`src/rtl/ifetch_ctrl.sv`:
```
// ifetch_ctrl: instruction-fetch initiator.
// Owns the fetch PC and issues sequential word fetches to imem.
// The number of fetches in flight is limited by credits.
// Each returned instruction is tagged with its PC and pushed into a small fetch queue toward decode.
// A redirect discards every response still in flight, without stalling the imem handshake.
// Optional feature macro: IFETCH_STATS_EN adds the stat_drop_cnt output, a count of discarded responses.

module ifetch_ctrl #(
    parameter logic [31:0] RESET_PC        = 32'h0000_0000,
    parameter int          MAX_OUTSTANDING = 4,
    parameter int          FQ_DEPTH        = 4
) (
    input  logic        clk,
    input  logic        rst_n,
    input  logic        redirect_valid,
    input  logic [31:0] redirect_pc,
    output logic        imem_req_valid,
    input  logic        imem_req_ready,
    output logic [31:0] imem_req_addr,
    input  logic        imem_resp_valid,
    output logic        imem_resp_ready,
    input  logic [31:0] imem_resp_inst,
    output logic        out_valid,
    input  logic        out_ready,
    output logic [31:0] out_pc,
    output logic [31:0] out_inst
`ifdef IFETCH_STATS_EN
    ,
    output logic [31:0] stat_drop_cnt
`endif
);

    // The counter width covers outstanding + fq_count, so the credit sum cannot overflow.
    localparam int CNT_W = $clog2(MAX_OUTSTANDING + FQ_DEPTH + 1);
    localparam int PTR_W = (FQ_DEPTH > 1) ? $clog2(FQ_DEPTH) : 1;

    localparam logic [CNT_W-1:0] CNT_ZERO_C = CNT_W'(0);
    localparam logic [CNT_W-1:0] CNT_ONE_C  = CNT_W'(1);
    localparam logic [CNT_W-1:0] MAX_OUT_C  = CNT_W'(MAX_OUTSTANDING);
    localparam logic [CNT_W-1:0] FQ_DEPTH_C = CNT_W'(FQ_DEPTH);
    localparam logic [PTR_W-1:0] PTR_ZERO_C = PTR_W'(0);
    localparam logic [PTR_W-1:0] PTR_ONE_C  = PTR_W'(1);
    localparam logic [PTR_W-1:0] PTR_LAST_C = PTR_W'(FQ_DEPTH - 1);

    // Queue pointers wrap at FQ_DEPTH, so a depth that is not a power of two also works.
    function automatic logic [PTR_W-1:0] ptr_inc(input logic [PTR_W-1:0] ptr);
        logic [PTR_W-1:0] nxt;
        if (ptr == PTR_LAST_C) begin
            nxt = PTR_ZERO_C;
        end else begin
            nxt = ptr + PTR_ONE_C;
        end
        return nxt;
    endfunction

    logic [31:0]      fetch_pc_r;
    logic [31:0]      resp_pc_r;
    logic [CNT_W-1:0] outstanding_r;
    logic [CNT_W-1:0] drop_cnt_r;
    logic [CNT_W-1:0] fq_count_r;
    logic [PTR_W-1:0] head_r;
    logic [PTR_W-1:0] tail_r;
    logic [31:0]      pc_mem_r   [FQ_DEPTH];
    logic [31:0]      inst_mem_r [FQ_DEPTH];

    logic [CNT_W-1:0] credit_sum_s;
    logic [CNT_W-1:0] resp_fire_ext_s;
    logic [31:0]      redirect_tgt_s;
    logic             req_valid_s;
    logic             req_fire_s;
    logic             resp_fire_s;
    logic             drop_s;
    logic             push_s;
    logic             pop_s;

    // Masking the address, rather than slicing it, keeps every bit of redirect_pc in use.
    assign redirect_tgt_s  = redirect_pc & 32'hFFFF_FFFC;
    assign credit_sum_s    = outstanding_r + fq_count_r;
    assign resp_fire_ext_s = {{(CNT_W-1){1'b0}}, resp_fire_s};

    // Issue rule: a request may go out only if a queue slot is reserved for every fetch in flight.
    always_comb begin
        req_valid_s = 1'b0;
        if (!rst_n) begin
            req_valid_s = 1'b0;
        end else if (redirect_valid) begin
            req_valid_s = 1'b0;
        end else if ((outstanding_r < MAX_OUT_C) && (credit_sum_s < FQ_DEPTH_C)) begin
            req_valid_s = 1'b1;
        end else begin
            req_valid_s = 1'b0;
        end
    end

    // Handshake decode: classify the incoming response as dropped or pushed, and qualify the pop.
    always_comb begin
        req_fire_s  = req_valid_s && imem_req_ready;
        resp_fire_s = imem_resp_valid;
        drop_s      = 1'b0;
        push_s      = 1'b0;
        if (resp_fire_s) begin
            if (redirect_valid || (drop_cnt_r != CNT_ZERO_C)) begin
                drop_s = 1'b1;
            end else begin
                push_s = 1'b1;
            end
        end else begin
            drop_s = 1'b0;
            push_s = 1'b0;
        end
        pop_s = (fq_count_r != CNT_ZERO_C) && out_ready && !redirect_valid;
    end

    assign imem_req_valid  = req_valid_s;
    assign imem_req_addr   = fetch_pc_r;
    assign imem_resp_ready = 1'b1;
    assign out_valid       = (fq_count_r != CNT_ZERO_C);
    assign out_pc          = pc_mem_r[head_r];
    assign out_inst        = inst_mem_r[head_r];

    // Fetch PC: load on redirect, otherwise advance one word per accepted request.
    always_ff @(posedge clk) begin
        if (!rst_n) begin
            fetch_pc_r <= RESET_PC;
        end else if (redirect_valid) begin
            fetch_pc_r <= redirect_tgt_s;
        end else if (req_fire_s) begin
            fetch_pc_r <= fetch_pc_r + 32'd4;
        end
    end

    // Response PC: the tag for the next response that is kept (not discarded).
    always_ff @(posedge clk) begin
        if (!rst_n) begin
            resp_pc_r <= RESET_PC;
        end else if (redirect_valid) begin
            resp_pc_r <= redirect_tgt_s;
        end else if (push_s) begin
            resp_pc_r <= resp_pc_r + 32'd4;
        end
    end

    // Count of requests accepted by imem whose response has not yet returned.
    always_ff @(posedge clk) begin
        if (!rst_n) begin
            outstanding_r <= CNT_ZERO_C;
        end else begin
            case ({req_fire_s, resp_fire_s})
                2'b10:   outstanding_r <= outstanding_r + CNT_ONE_C;
                2'b01:   outstanding_r <= outstanding_r - CNT_ONE_C;
                default: outstanding_r <= outstanding_r;
            endcase
        end
    end

    // On a redirect, every response still in flight becomes stale, including any left from an earlier redirect.
    always_ff @(posedge clk) begin
        if (!rst_n) begin
            drop_cnt_r <= CNT_ZERO_C;
        end else if (redirect_valid) begin
            drop_cnt_r <= outstanding_r - resp_fire_ext_s;
        end else if (drop_s) begin
            drop_cnt_r <= drop_cnt_r - CNT_ONE_C;
        end
    end

    // Fetch-queue pointers and occupancy; a redirect empties the queue and ignores any pop in that cycle.
    always_ff @(posedge clk) begin
        if (!rst_n) begin
            head_r     <= PTR_ZERO_C;
            tail_r     <= PTR_ZERO_C;
            fq_count_r <= CNT_ZERO_C;
        end else if (redirect_valid) begin
            head_r     <= PTR_ZERO_C;
            tail_r     <= PTR_ZERO_C;
            fq_count_r <= CNT_ZERO_C;
        end else begin
            if (push_s) begin
                tail_r <= ptr_inc(tail_r);
            end
            if (pop_s) begin
                head_r <= ptr_inc(head_r);
            end
            case ({push_s, pop_s})
                2'b10:   fq_count_r <= fq_count_r + CNT_ONE_C;
                2'b01:   fq_count_r <= fq_count_r - CNT_ONE_C;
                default: fq_count_r <= fq_count_r;
            endcase
        end
    end

    // Fetch-queue storage; reset clears it so the outputs read zero until the first push.
    always_ff @(posedge clk) begin
        if (!rst_n) begin
            for (int i = 0; i < FQ_DEPTH; i++) begin
                pc_mem_r[i]   <= 32'h0000_0000;
                inst_mem_r[i] <= 32'h0000_0000;
            end
        end else if (push_s) begin
            pc_mem_r[tail_r]   <= resp_pc_r;
            inst_mem_r[tail_r] <= imem_resp_inst;
        end
    end

`ifdef IFETCH_STATS_EN
    logic [31:0] stat_drop_r;

    // Free-running count of discarded responses; wraps at 2^32.
    always_ff @(posedge clk) begin
        if (!rst_n) begin
            stat_drop_r <= 32'h0000_0000;
        end else if (drop_s) begin
            stat_drop_r <= stat_drop_r + 32'd1;
        end
    end

    assign stat_drop_cnt = stat_drop_r;
`endif

endmodule

```
`config.mk`:
```
export PLATFORM = asap7
export DESIGN_NAME = ifetch_ctrl
export DESIGN_NICKNAME = d
export VERILOG_FILES = /design/src/rtl/ifetch_ctrl.sv
export SDC_FILE = /design/constraint.sdc
export NUM_CORES = 1
export LEC_CHECK = 0
export ABC_AREA = 1
export BUFFER_PORTS_ARGS = -buffer_cell BUFx2_ASAP7_75t_R
export CAP_MARGIN = 20
export CORE_MARGIN = 2
export CORE_UTILIZATION = 45
export CORNER = BC
export CTS_BUF_LIST = BUFx8_ASAP7_75t_R
export DETAILED_ROUTE_END_ITERATION = 8
export PLACE_DENSITY = 0.67
export SLEW_MARGIN = 0
export SYNTH_ARGS = -nofsm -noshare
export SYNTH_HDL_FRONTEND = slang
export SYNTH_SLANG_ARGS = --single-unit
```
`constraint.sdc`:
```
# times in ps, capacitances in fF
create_clock -name clk -period 230 [get_ports clk]
set_input_delay 46 -clock clk [delete_from_list [all_inputs] [get_ports clk]]
set_output_delay 46 -clock clk [all_outputs]
set_load 2 [all_outputs]
```
==> results of run 1 <==
## timing repair
item	in CTS	in global routing
resized for setup	35	63
hold buffers	37	0
hold endpoints to repair	85	0
setup buffers	11	12
pin swaps	6	26
cloned	3	16
endpoints found under the setup margin	64	146
## metal layers
layer,vias to the layer above,part of all wire
M1,7124,-
M2,10000,0.37
M3,1300,0.48
M4,142,0.12
M5,3,0.024
M6,0,0.00033
M7,-,0
## kinds of logic (layout without fill, tap and decap cells)
| group | Yosys count | after routing | share of synthesized area |
|---|---|---|---|
| compound gates | 720 | 720 | 0.312 |
| buf+inv | 448 | 707 | 0.105 |
| simple gates | 411 | 411 | 0.161 |
| flops | 326 | 326 | 0.405 |
| xor+xnor | 21 | 21 | 0.0145 |
| fa+ha+maj | 2 | 2 | 0.00174 |
| other cells | 2 | 5 | 0.000373 |
## layout make-up
type	count	area (um2)	share of cell area
timing repair inverter	2	0.131	0.000484
clock buffer	47	8.22	0.0304
multi-input combinational	1154	115	0.425
tap	166	4.84	0.0179
inverter	289	12.9	0.0476
sequential	326	95.1	0.351
clock inverter	22	1.46	0.00538
timing repair buffer	347	33.0	0.122
tie	5	0.219	0.000807
## worst max-delay path by stage
stage | from | end | depth (start not counted)
6_report | flip-flop | out_pc[17] | 5
2_1_floorplan | fq_count_r[1]$_SDFFE_PP0P_ | fq_count_r[2]$_SDFFE_PP0P_ | 11
4_1_cts | flip-flop | out_pc[13] | 6
3_3_place_gp | imem_resp_valid | inst_mem_r[3][28]$_DFFE_PP_ | 8
5_1_grt | flip-flop | out_pc[17] | 5
3_5_place_dp | imem_resp_valid | inst_mem_r[3][28]$_DFFE_PP_ | 8
## placed cells by master, fill, tap and decap left out, types with 4 or more instances in the layout
cell type,Yosys,final
BUFx3,8,117
OR5x1,12,12
AND4x1,6,6
BUFx2,148,170
BUFx8,0,47
XOR2x2,16,16
INVx2,1,10
AOI21x1,61,61
NAND3x1,8,8
OAI21x1,31,31
OA211x2,6,6
DFFHQNx1,326,322
INVx1,287,294
AND2x2,35,34
BUFx6f,3,35
AO32x1,188,188
NOR2x1,112,111
NOR2x2,4,5
INVx4,1,5
DFFHQNx2,0,4
TIELOx1,1,4
BUFx4,0,4
OA21x2,69,69
OR4x1,15,15
AND3x1,86,84
NAND2x1,124,124
AO21x1,353,352
BUFx12f,0,14
BUFx4f,0,6
## power by group through the flow
stage               Sequential, mW  Clock, mW  Combinational, mW
global route                  2.23       1.83              0.666
CTS                           2.23       1.77              0.621
finish                        2.23       1.76              0.640
floorplan                     2.30          0              0.441
detailed placement            2.30          0              0.600
global placement              2.30          0              0.597
## registers in the layout (all words and copies together), names as in the netlist, named ones only
name and count:
inst_mem_r 128, pc_mem_r 120, imem_req_addr 30, resp_pc_r 30, drop_cnt_r 4, fq_count_r 4
outstanding_r 4, head_r 2, tail_r 2
## synthesized netlist by cell type (all sizes together), types with 3 or more instances
master / instances / area [um2]
NAND2: 126 / 11.1
AO21: 353 / 30.9
AO32: 188 / 21.9
AND5: 3 / 0.350
OR4: 15 / 1.53
INV: 289 / 12.7
OAI22: 3 / 0.437
OA21: 69 / 7.04
XNOR2: 3 / 0.481
BUF: 159 / 11.9
OR5: 12 / 1.40
AND3: 86 / 7.52
AOI211: 3 / 0.525
NAND3: 8 / 1.28
DFFHQN: 326 / 95.1
AND2: 35 / 3.06
XOR2: 18 / 2.92
OAI21: 31 / 3.62
OA211: 6 / 0.700
NOR2: 116 / 10.4
AND4: 6 / 0.612
AOI21: 61 / 7.12
## worst max-delay path, stage by stage, from the launching register on
cell      delay, ps
DFFHQNx2         54
BUFx12f          20
AO21x1           27
AO21x1           17
NAND2x1          13
BUFx3            16
==> results.md, run 1 <==
- Clock insertion delay at the later pin of the skew report: 66 ps
- Fin Clk Skew: 4.55 ps
- GRT Overall Usage: 0.0938
- Setup WS pre-CTS: -0.438 ps
- Clock root buffer: BUFx8
- Io pins: 169
- Fin crit share: 1.25
- Startpoint types: flip-flop
- Total congestion overflow: 0
- Minimum clock period: 287 ps
- Reg2reg end: imem_req_addr[29]$_SDFFE_PN0P_
- Crit path DAT: 241 ps
- Area growth syn-to-layout: 15.5%
- Internal power: 3.42 mW
- Worst hold endpoint: resp_pc_r[20]$_SDFFE_PN0P_
- Cells after synthesis: 1930
- Die width: 26.8 um
- Post-route cell area: 271 um2
- TritonCTS Buffers: 39
- Number of port buffers: 161
- Post-synthesis cell type count: 39
- Critical Path RT: 184 ps
- Relative slew slack: 0.633
- Worst r2r path cells: 14
- Register bit total from synthesis: 326
- Max Slew Vio Count: 0
- Final wirelength: 6.04 mm
- Final Non-Filler Cells: 2358
- DR vias: 18600
- Crit path capture type: output pin
- Least-Margin Pin Slew: 117 ps
- Die footprint: 720 um2
- Avg Inst Size Synth: 0.122 um2
- Comb power frac: 0.138
- M3 wire len: 2.90 mm
- Hold path depth: 4
- Layout cell share with drive strength beyond 1: 0.255
- Die height: 26.8 um
- HPWL after DPL: 3.91 mm
- Deepest clock path buffer count: 3
- Post-Syn Area: 235 um2
- Maximum VDD drop: 0.00553 V
- NumNets Final: 2236
- Pre-Repair DR Iteration Count: 5
- Switch Pwr: 1.21 mW
- Ant. Diodes: 0
- Via density: 7.89
- M2 WL: 2.25 mm
- Sequential area share after synthesis: 0.405
- Fillers: 2622
- Part of the power in registers: 0.482
- Final Hold Vio Count: 0
- First-pass GRT wire length: 8.89 mm
- M4 wire length: 741 um
- Synth warn: 1
- M3 usage: 0.187
- Worst hold path class: input pin to flip-flop
- WL per Instance: 2.56 um
- Placed standard-cell area: 252 um2
- Min-delay src: redirect_pc[20]
- Post-route ant nets: 0
- Final setup fails: 64
- M4 Usage GRT: 0.0286
- Fmax: 3490 MHz
- Lkg Pwr: 180 nW
- TritonCTS sink count: 326
- Switching Share: 0.262
- DR iter-0 viols: 329
- Failing checks: negative setup slack
- Max cap viols: 0
- Std-Cell Core Area: 509 um2
- Worst-path clk slew: 12 ps
- Post-route total power: 4.63 mW
- Pin count of the biggest net entering global routing: 56
- Worst hold slack: 7.74 ps
- PwrDens: 17100 nW/um2
- Critical path type: flip-flop to output pin
- Top Usage Layer GRT: M2
- # rows: 83
- Clock share of power: 0.379
- CTS tree: done
- Gp weighted congestion: 0.562
- GRT M2 Usage: 0.222
- Final setup margin: -56.9 ps
- Status: finished with violations
- Setup TNS: -2769 ps
- RSZ-0062 raised after global routing: yes
- Worst reg-to-reg setup slack: -4 ps
- DRC viols: 0
- H-tree Lvls: 2
- Top fanout value on the critical path: 36
- Fraction of registers with async set/reset: 0
- Fin util: 0.532
- Dominant synthesized flop cell: DFFHQNx1
- Initial core utilization: 0.460
- Vias in the first global route: 16500
- Placed Cells: 2212
- Reg2reg start: fq_count_r[1]$_SDFFE_PP0P_
Power figures use the tool's default switching activity.
==> inputs of run 2 (changes only) <==
- PLACE_DENSITY: 0.67 -> 0.65
- clock period: 230 -> 270 ps (I/O delays scaled with it)
==> run 2 against run 1 <==
Against the previous run: the flow still finishes with violations (negative setup slack); non-clock buffer count fell by 122; sequential share of layout area up 1.8 points; cell area shrank 4.9%; combinational power shrank 27%; flip-flop and latch count did not move; clock power down 18%; critical path type unchanged; critical endpoint is now out_inst[14]; largest cell class unchanged; highest routed layer is now M5.
==> results.md, run 2 (synthesis results as in run 1) <==
- Die width: 26.8 um
- # rows: 83
- First-pass GRT wire length: 8.89 mm
- TritonCTS sink count: 326
- Commonest cells after routing, fill and taps aside: AO21x1, DFFHQNx1, INVx1, AO32x1, BUFx2
- DR vias: 18100
- GRT Overall Usage: 0.0946
- Part of the power in registers: 0.499
- Worst hold path class: input pin to flip-flop
- Setup WS pre-CTS: 6.35 ps
- Relative slew slack: 0.639
- Register area: 95.1 um2
- Lkg Pwr: 165 nW
- Fin util: 0.506
- Top layer in use: M5
- Crit path DAT: 230 ps
- Fin crit share: 1.05
- Post-route ant nets: 0
- Max FFs per register: 128
- NumNets Final: 2113
- M3 wire len: 2.85 mm
- Fillers: 2628
- Maximum VDD drop: 0.00451 V
- Post-route total power: 3.82 mW
- Worst-path clk slew: 12 ps
- Comb power frac: 0.123
- Top fanout value on the critical path: 31
- Clock share of power: 0.378
- Via density: 8.08
- HPWL after DPL: 3.67 mm
- Internal power: 2.82 mW
- RSZ-0062 raised after global routing: yes
- Std-Cell Core Area: 509 um2
- Hold Buf Count CTS: 0
- Ant. Diodes: 0
- Clock insertion delay at the later pin of the skew report: 64 ps
- Clock root buffer: BUFx8
- Failing checks: negative setup slack
- Gp weighted congestion: 0.547
- Vias in the first global route: 16200
- Total congestion overflow: 0
- Register with the most flip-flops: inst_mem_r
- Minimum clock period: 284 ps
- WL per Instance: 2.65 um
- Die footprint: 720 um2
- TritonCTS Buffers: 39
- Max cap viols: 0
- Deepest clock path buffer count: 3
- Die height: 26.8 um
- M4 wire length: 644 um
- Critical Path RT: 216 ps
- M2 WL: 2.25 mm
- PwrDens: 14800 nW/um2
- Startpoint types: flip-flop
- Final setup margin: -13.5 ps
- Status: finished with violations
- Least-Margin Pin Slew: 116 ps
- Worst hold slack: 6.39 ps
- Most common cell after layout, fill and taps aside: AO21x1
- Critical path type: flip-flop to output pin
- Fin Clk Skew: 3.99 ps
- Initial core utilization: 0.460
- H-tree Lvls: 2
- Area growth syn-to-layout: 9.85%
- DR iter-0 viols: 439
- Fmax: 3530 MHz
- Number of port buffers: 161
- DRC viols: 0
- Switch Pwr: 1.00 mW
- CTS tree: done
- Layout cell share with drive strength beyond 1: 0.204
- Pre-Repair DR Iteration Count: 4
- Pin count of the biggest net entering global routing: 63
- Final setup fails: 62
- Biggest regs: inst_mem_r x128, pc_mem_r x120
- Io pins: 169
- Switching Share: 0.262
- Crit path capture type: output pin
- Max Slew Vio Count: 0
- Multi-input combinational cell area: 115 um2
- Final wirelength: 5.91 mm
- Final Hold Vio Count: 0
==> run 2: cell count changes in the layout (fill, tap and decap cells not counted), moves of 2 or more <==
cell / change
BUFx3: -57
BUFx2: -35
BUFx6f: -21
INVx1: +8
BUFx12f: -6
INVx2: -6
BUFx4f: -4
BUFx4: -3
AND3x1: +2
BUFx16f: +2
INVx4: -2
==> run 2: layer usage <==
layer | global-route usage | vias to the layer above
M1 | - | 6876
M2 | 0.217 | 9838
M3 | 0.193 | 1189
M4 | 0.0288 | 154
M5 | 0.0194 | 0
M6 | 0 | 0
M7 | 0 | -
==> run 2: path summary, 6_finish.rpt <==
| path | from | to | slack, ps | cells past startpoint |
|---|---|---|---|---|
| max reg2reg | drop_cnt_r[0]$_SDFFE_PN0P_ | inst_mem_r[0][0]$_SDFFCE_PN0P_ | 7 | 8 |
| max | flip-flop | out_inst[14] | -14 | 6 |
| min | imem_resp_inst[25] | inst_mem_r[0][25]$_SDFFCE_PN0P_ | 6 | 2 |
| min reg2reg | pc_mem_r[3][8]$_DFFE_PP_ | pc_mem_r[3][8]$_DFFE_PP_ | 35 | 1 |
==> run 2: repair_timing <==
| item | 4_1_cts | 5_1_grt |
|---|---|---|
| setup buffers | 2 | 1 |
| gates resized for setup | 45 | 33 |
| endpoints found under the setup margin | 62 | 63 |
| pin swaps | 1 | 3 |
| cloned | 8 | 3 |
==> run 2: cell type report <==
type                            count  area share
Clock buffer                       45      0.0306
Inverter                          289      0.0496
Timing Repair inverter              1    0.000340
Tie cell                            5    0.000849
Clock inverter                     23     0.00447
Tap cell                          166      0.0188
Multi-Input combinational cell   1154       0.446
Sequential cell                   326       0.369
Timing Repair Buffer              225      0.0807
==> run 2: power groups by stage <==
stage,Combinational (mW),Sequential [mW],Clock [mW]
floorplan,0.375,1.96,0
global placement,0.461,1.96,0
detailed placement,0.464,1.96,0
CTS,0.468,1.91,1.46
global route,0.490,1.91,1.52
finish,0.470,1.91,1.44
==> run 2: through the flow <==
stage          instances  area (um2)  TNS, ps
6_report            2234         258     -403
5_1_grt             2234         258     -962
4_1_cts             2230         256     -373
3_5_place_dp        2152         245        0
3_3_place_gp        2152         245        0
2_1_floorplan       1933         235        0
==> run 2: critical path, cell delays in order (launching register included) <==
cell	delay [ps]
DFFHQNx1	47
BUFx3	22
BUFx12f	16
AO21x1	22
AO21x1	17
NAND2x1	11
BUFx3	16
==> inputs of run 3 (changes only) <==
- BUFFER_PORTS_ARGS: -buffer_cell BUFx2_ASAP7_75t_R -> not set
- DONT_BUFFER_PORTS: not set -> 1
- GPL_TIMING_DRIVEN: not set -> 0
- PLACE_DENSITY: 0.65 -> not set
==> run 3 against run 2 <==
Against the previous run: cell count decreased by 0.94%; total power increased by 2.4%; combinational power increased by 0.9%; sequential power about the same; utilization decreased by 0.64 points; the flow now finishes without violations; worst hold slack got worse by 2.6 ps; clock skew increased by 0.48 ps; setup slack improved by 14 ps; via count about the same; largest power group unchanged; critical path depth decreased by 1; critical path type unchanged; global-route usage increased by 0.91 points; critical endpoint is now out_pc[15]; largest cell class unchanged.
==> results.md, run 3 (synthesis results as in run 1) <==
- Die width: 26.8 um
- CP dominant cell by count: AO21x1
- Setup WS pre-CTS: -8.74 ps
- Deepest clock path buffer count: 3
- Relative slew slack: 0.795
- GRT M2 Usage: 0.228
- Clock share of power: 0.392
- Clock insertion delay at the later pin of the skew report: 65 ps
- Status: completed
- Hold path depth: 2
- Worst-path clk slew: 12 ps
- Die footprint: 720 um2
- Reg2reg start: fq_count_r[1]$_SDFFE_PP0P_
- Startpoint types: flip-flop
- Crit-path cells: BUFx6f, BUFx2, AO21x1, AO21x1, NAND2x1
- Least-Margin Pin Slew: 65.7 ps
- Comb power frac: 0.121
- M3 usage: 0.218
- Switching Share: 0.261
- Worst hold endpoint: inst_mem_r[3][4]$_DFFE_PP_
- Commonest cells after routing, fill and taps aside: AO21x1, DFFHQNx1, INVx1, AO32x1, BUFx2
- CTS tree: done
- H-tree Lvls: 2
- Top Usage Layer GRT: M2
- Fin Clk Skew: 4.47 ps
- TritonCTS sink count: 326
- Max Slew Vio Count: 0
- Final Hold Vio Count: 0
- Final setup margin: 0.686 ps
- Number of port buffers: 0
- DR iter-0 viols: 446
- Crit path DAT: 215 ps
- Io pins: 169
- Lkg Pwr: 160 nW
- GRT Overall Usage: 0.104
- Die height: 26.8 um
- Max cap viols: 0
- Register with the most flip-flops: inst_mem_r
- DRC viols: 0
- Minimum clock period: 269 ps
- Biggest regs: inst_mem_r x128, pc_mem_r x120
- Max FFs per register: 128
- Layout cell share with drive strength beyond 1: 0.195
- Ant. Diodes: 0
- Worst reg-to-reg setup slack: 12 ps
- M4 Usage GRT: 0.0323
- Switch Pwr: 1.02 mW
- Setup TNS: 0 ps
- Reg2reg end: fq_count_r[2]$_SDFFE_PP0P_
- Pre-Repair DR Iteration Count: 4
- WL per Instance: 2.91 um
- Min-delay src: imem_resp_inst[4]
- Gp weighted congestion: 0.574
- Post-route ant nets: 0
- Via density: 8.16
- First-pass GRT wire length: 9.44 mm
- NumNets Final: 2089
- Crit path capture type: output pin
- Internal power: 2.90 mW
- Maximum VDD drop: 0.00427 V
- DR vias: 18100
- Initial core utilization: 0.460
- Critical path type: flip-flop to output pin
- Final wirelength: 6.45 mm
- Std-Cell Core Area: 509 um2
- TritonCTS Buffers: 40
- CP Buf/Inv Count: 2
- Worst hold path class: input pin to flip-flop
- Worst hold slack: 3.81 ps
- RSZ-0062 raised after global routing: yes
- Worst path depth: 5
- Area growth syn-to-layout: 8.47%
- Top fanout value on the critical path: 10
- Post-route total power: 3.92 mW
- Most common cell after layout, fill and taps aside: AO21x1
- Vias in the first global route: 16200
- # rows: 83
- Final setup fails: 0
- Total congestion overflow: 0
- Clock root buffer: BUFx8
- Family with the most delay on the worst path: buffers and inverters
- Worst r2r path cells: 11
- Pin count of the biggest net entering global routing: 12
- Fin crit share: 0.997
- PwrDens: 15400 nW/um2
- Fmax: 3710 MHz
- Part of the power in registers: 0.487
- CP peak stage delay: 38 ps
- Max stage delay cell, worst path: DFFHQNx1
- Critical Path RT: 216 ps
- HPWL after DPL: 4.84 mm
## run 3: cell type report
type | instances | area (um2)
Sequential cell | 326 | 95.1
Multi-Input combinational cell | 1154 | 115
Fill cell | 2778 | 255
Tie cell | 5 | 0.219
Clock inverter | 22 | 1.11
Tap cell | 166 | 4.84
Inverter | 289 | 12.9
Buffer | 159 | 13.6
Clock buffer | 50 | 8.75
Timing Repair Buffer | 42 | 3.12
## run 3: how the worst max path moves through the flow
stage | start | endpoint
after floorplan | redirect_valid | fq_count_r[2]$_SDFFE_PP0P_
after global placement | redirect_valid | fq_count_r[2]$_SDFFE_PP0P_
after detailed placement | redirect_valid | fq_count_r[2]$_SDFFE_PP0P_
after CTS | flip-flop | out_pc[7]
after global routing | flip-flop | out_pc[29]
final | flip-flop | out_pc[15]
## run 3: worst reg2reg max path, stage by stage, from the launching register on
cell and delay (ps):
DFFHQNx1 46, BUFx3 23, AND2x2 22, AOI21x1 10
NAND2x1 20, NOR2x1 24, INVx1 19, FAx1 19
XNOR2x2 23, AO21x1 19, AOI21x1 9, OA21x2 17
## run 3: what timing repair did
item / in CTS / in global routing
setup buffers: 0 / 1
setup endpoints to repair: 62 / 69
gates resized for setup: 58 / 20
hold buffers: 40 / 0
gates cloned: 1 / 0
hold endpoints to repair: 117 / 0
pin swaps: 18 / 14
## run 3: metrics by stage
step	cell area [um2]	util	cells
2_1_floorplan	235	-	1933
3_3_place_gp	240	0.470	2099
3_5_place_dp	240	0.470	2099
4_1_cts	254	0.498	2212
5_1_grt	254	0.499	2213
6_report	254	0.499	2213
## run 3: power groups by stage
stage | Clock (mW) | Sequential [mW] | Combinational (mW)
floorplan | 0 | 1.96 | 0.375
global placement | 0 | 1.96 | 0.446
detailed placement | 0 | 1.96 | 0.449
CTS | 1.55 | 1.91 | 0.472
global route | 1.61 | 1.91 | 0.495
finish | 1.54 | 1.91 | 0.474
## run 3: layer usage
layer	routed length, um	share of wire
M6	0	0
M4	661	0.10
M5	195	0.030
M7	0	0
M3	3180	0.49
M2	2410	0.37
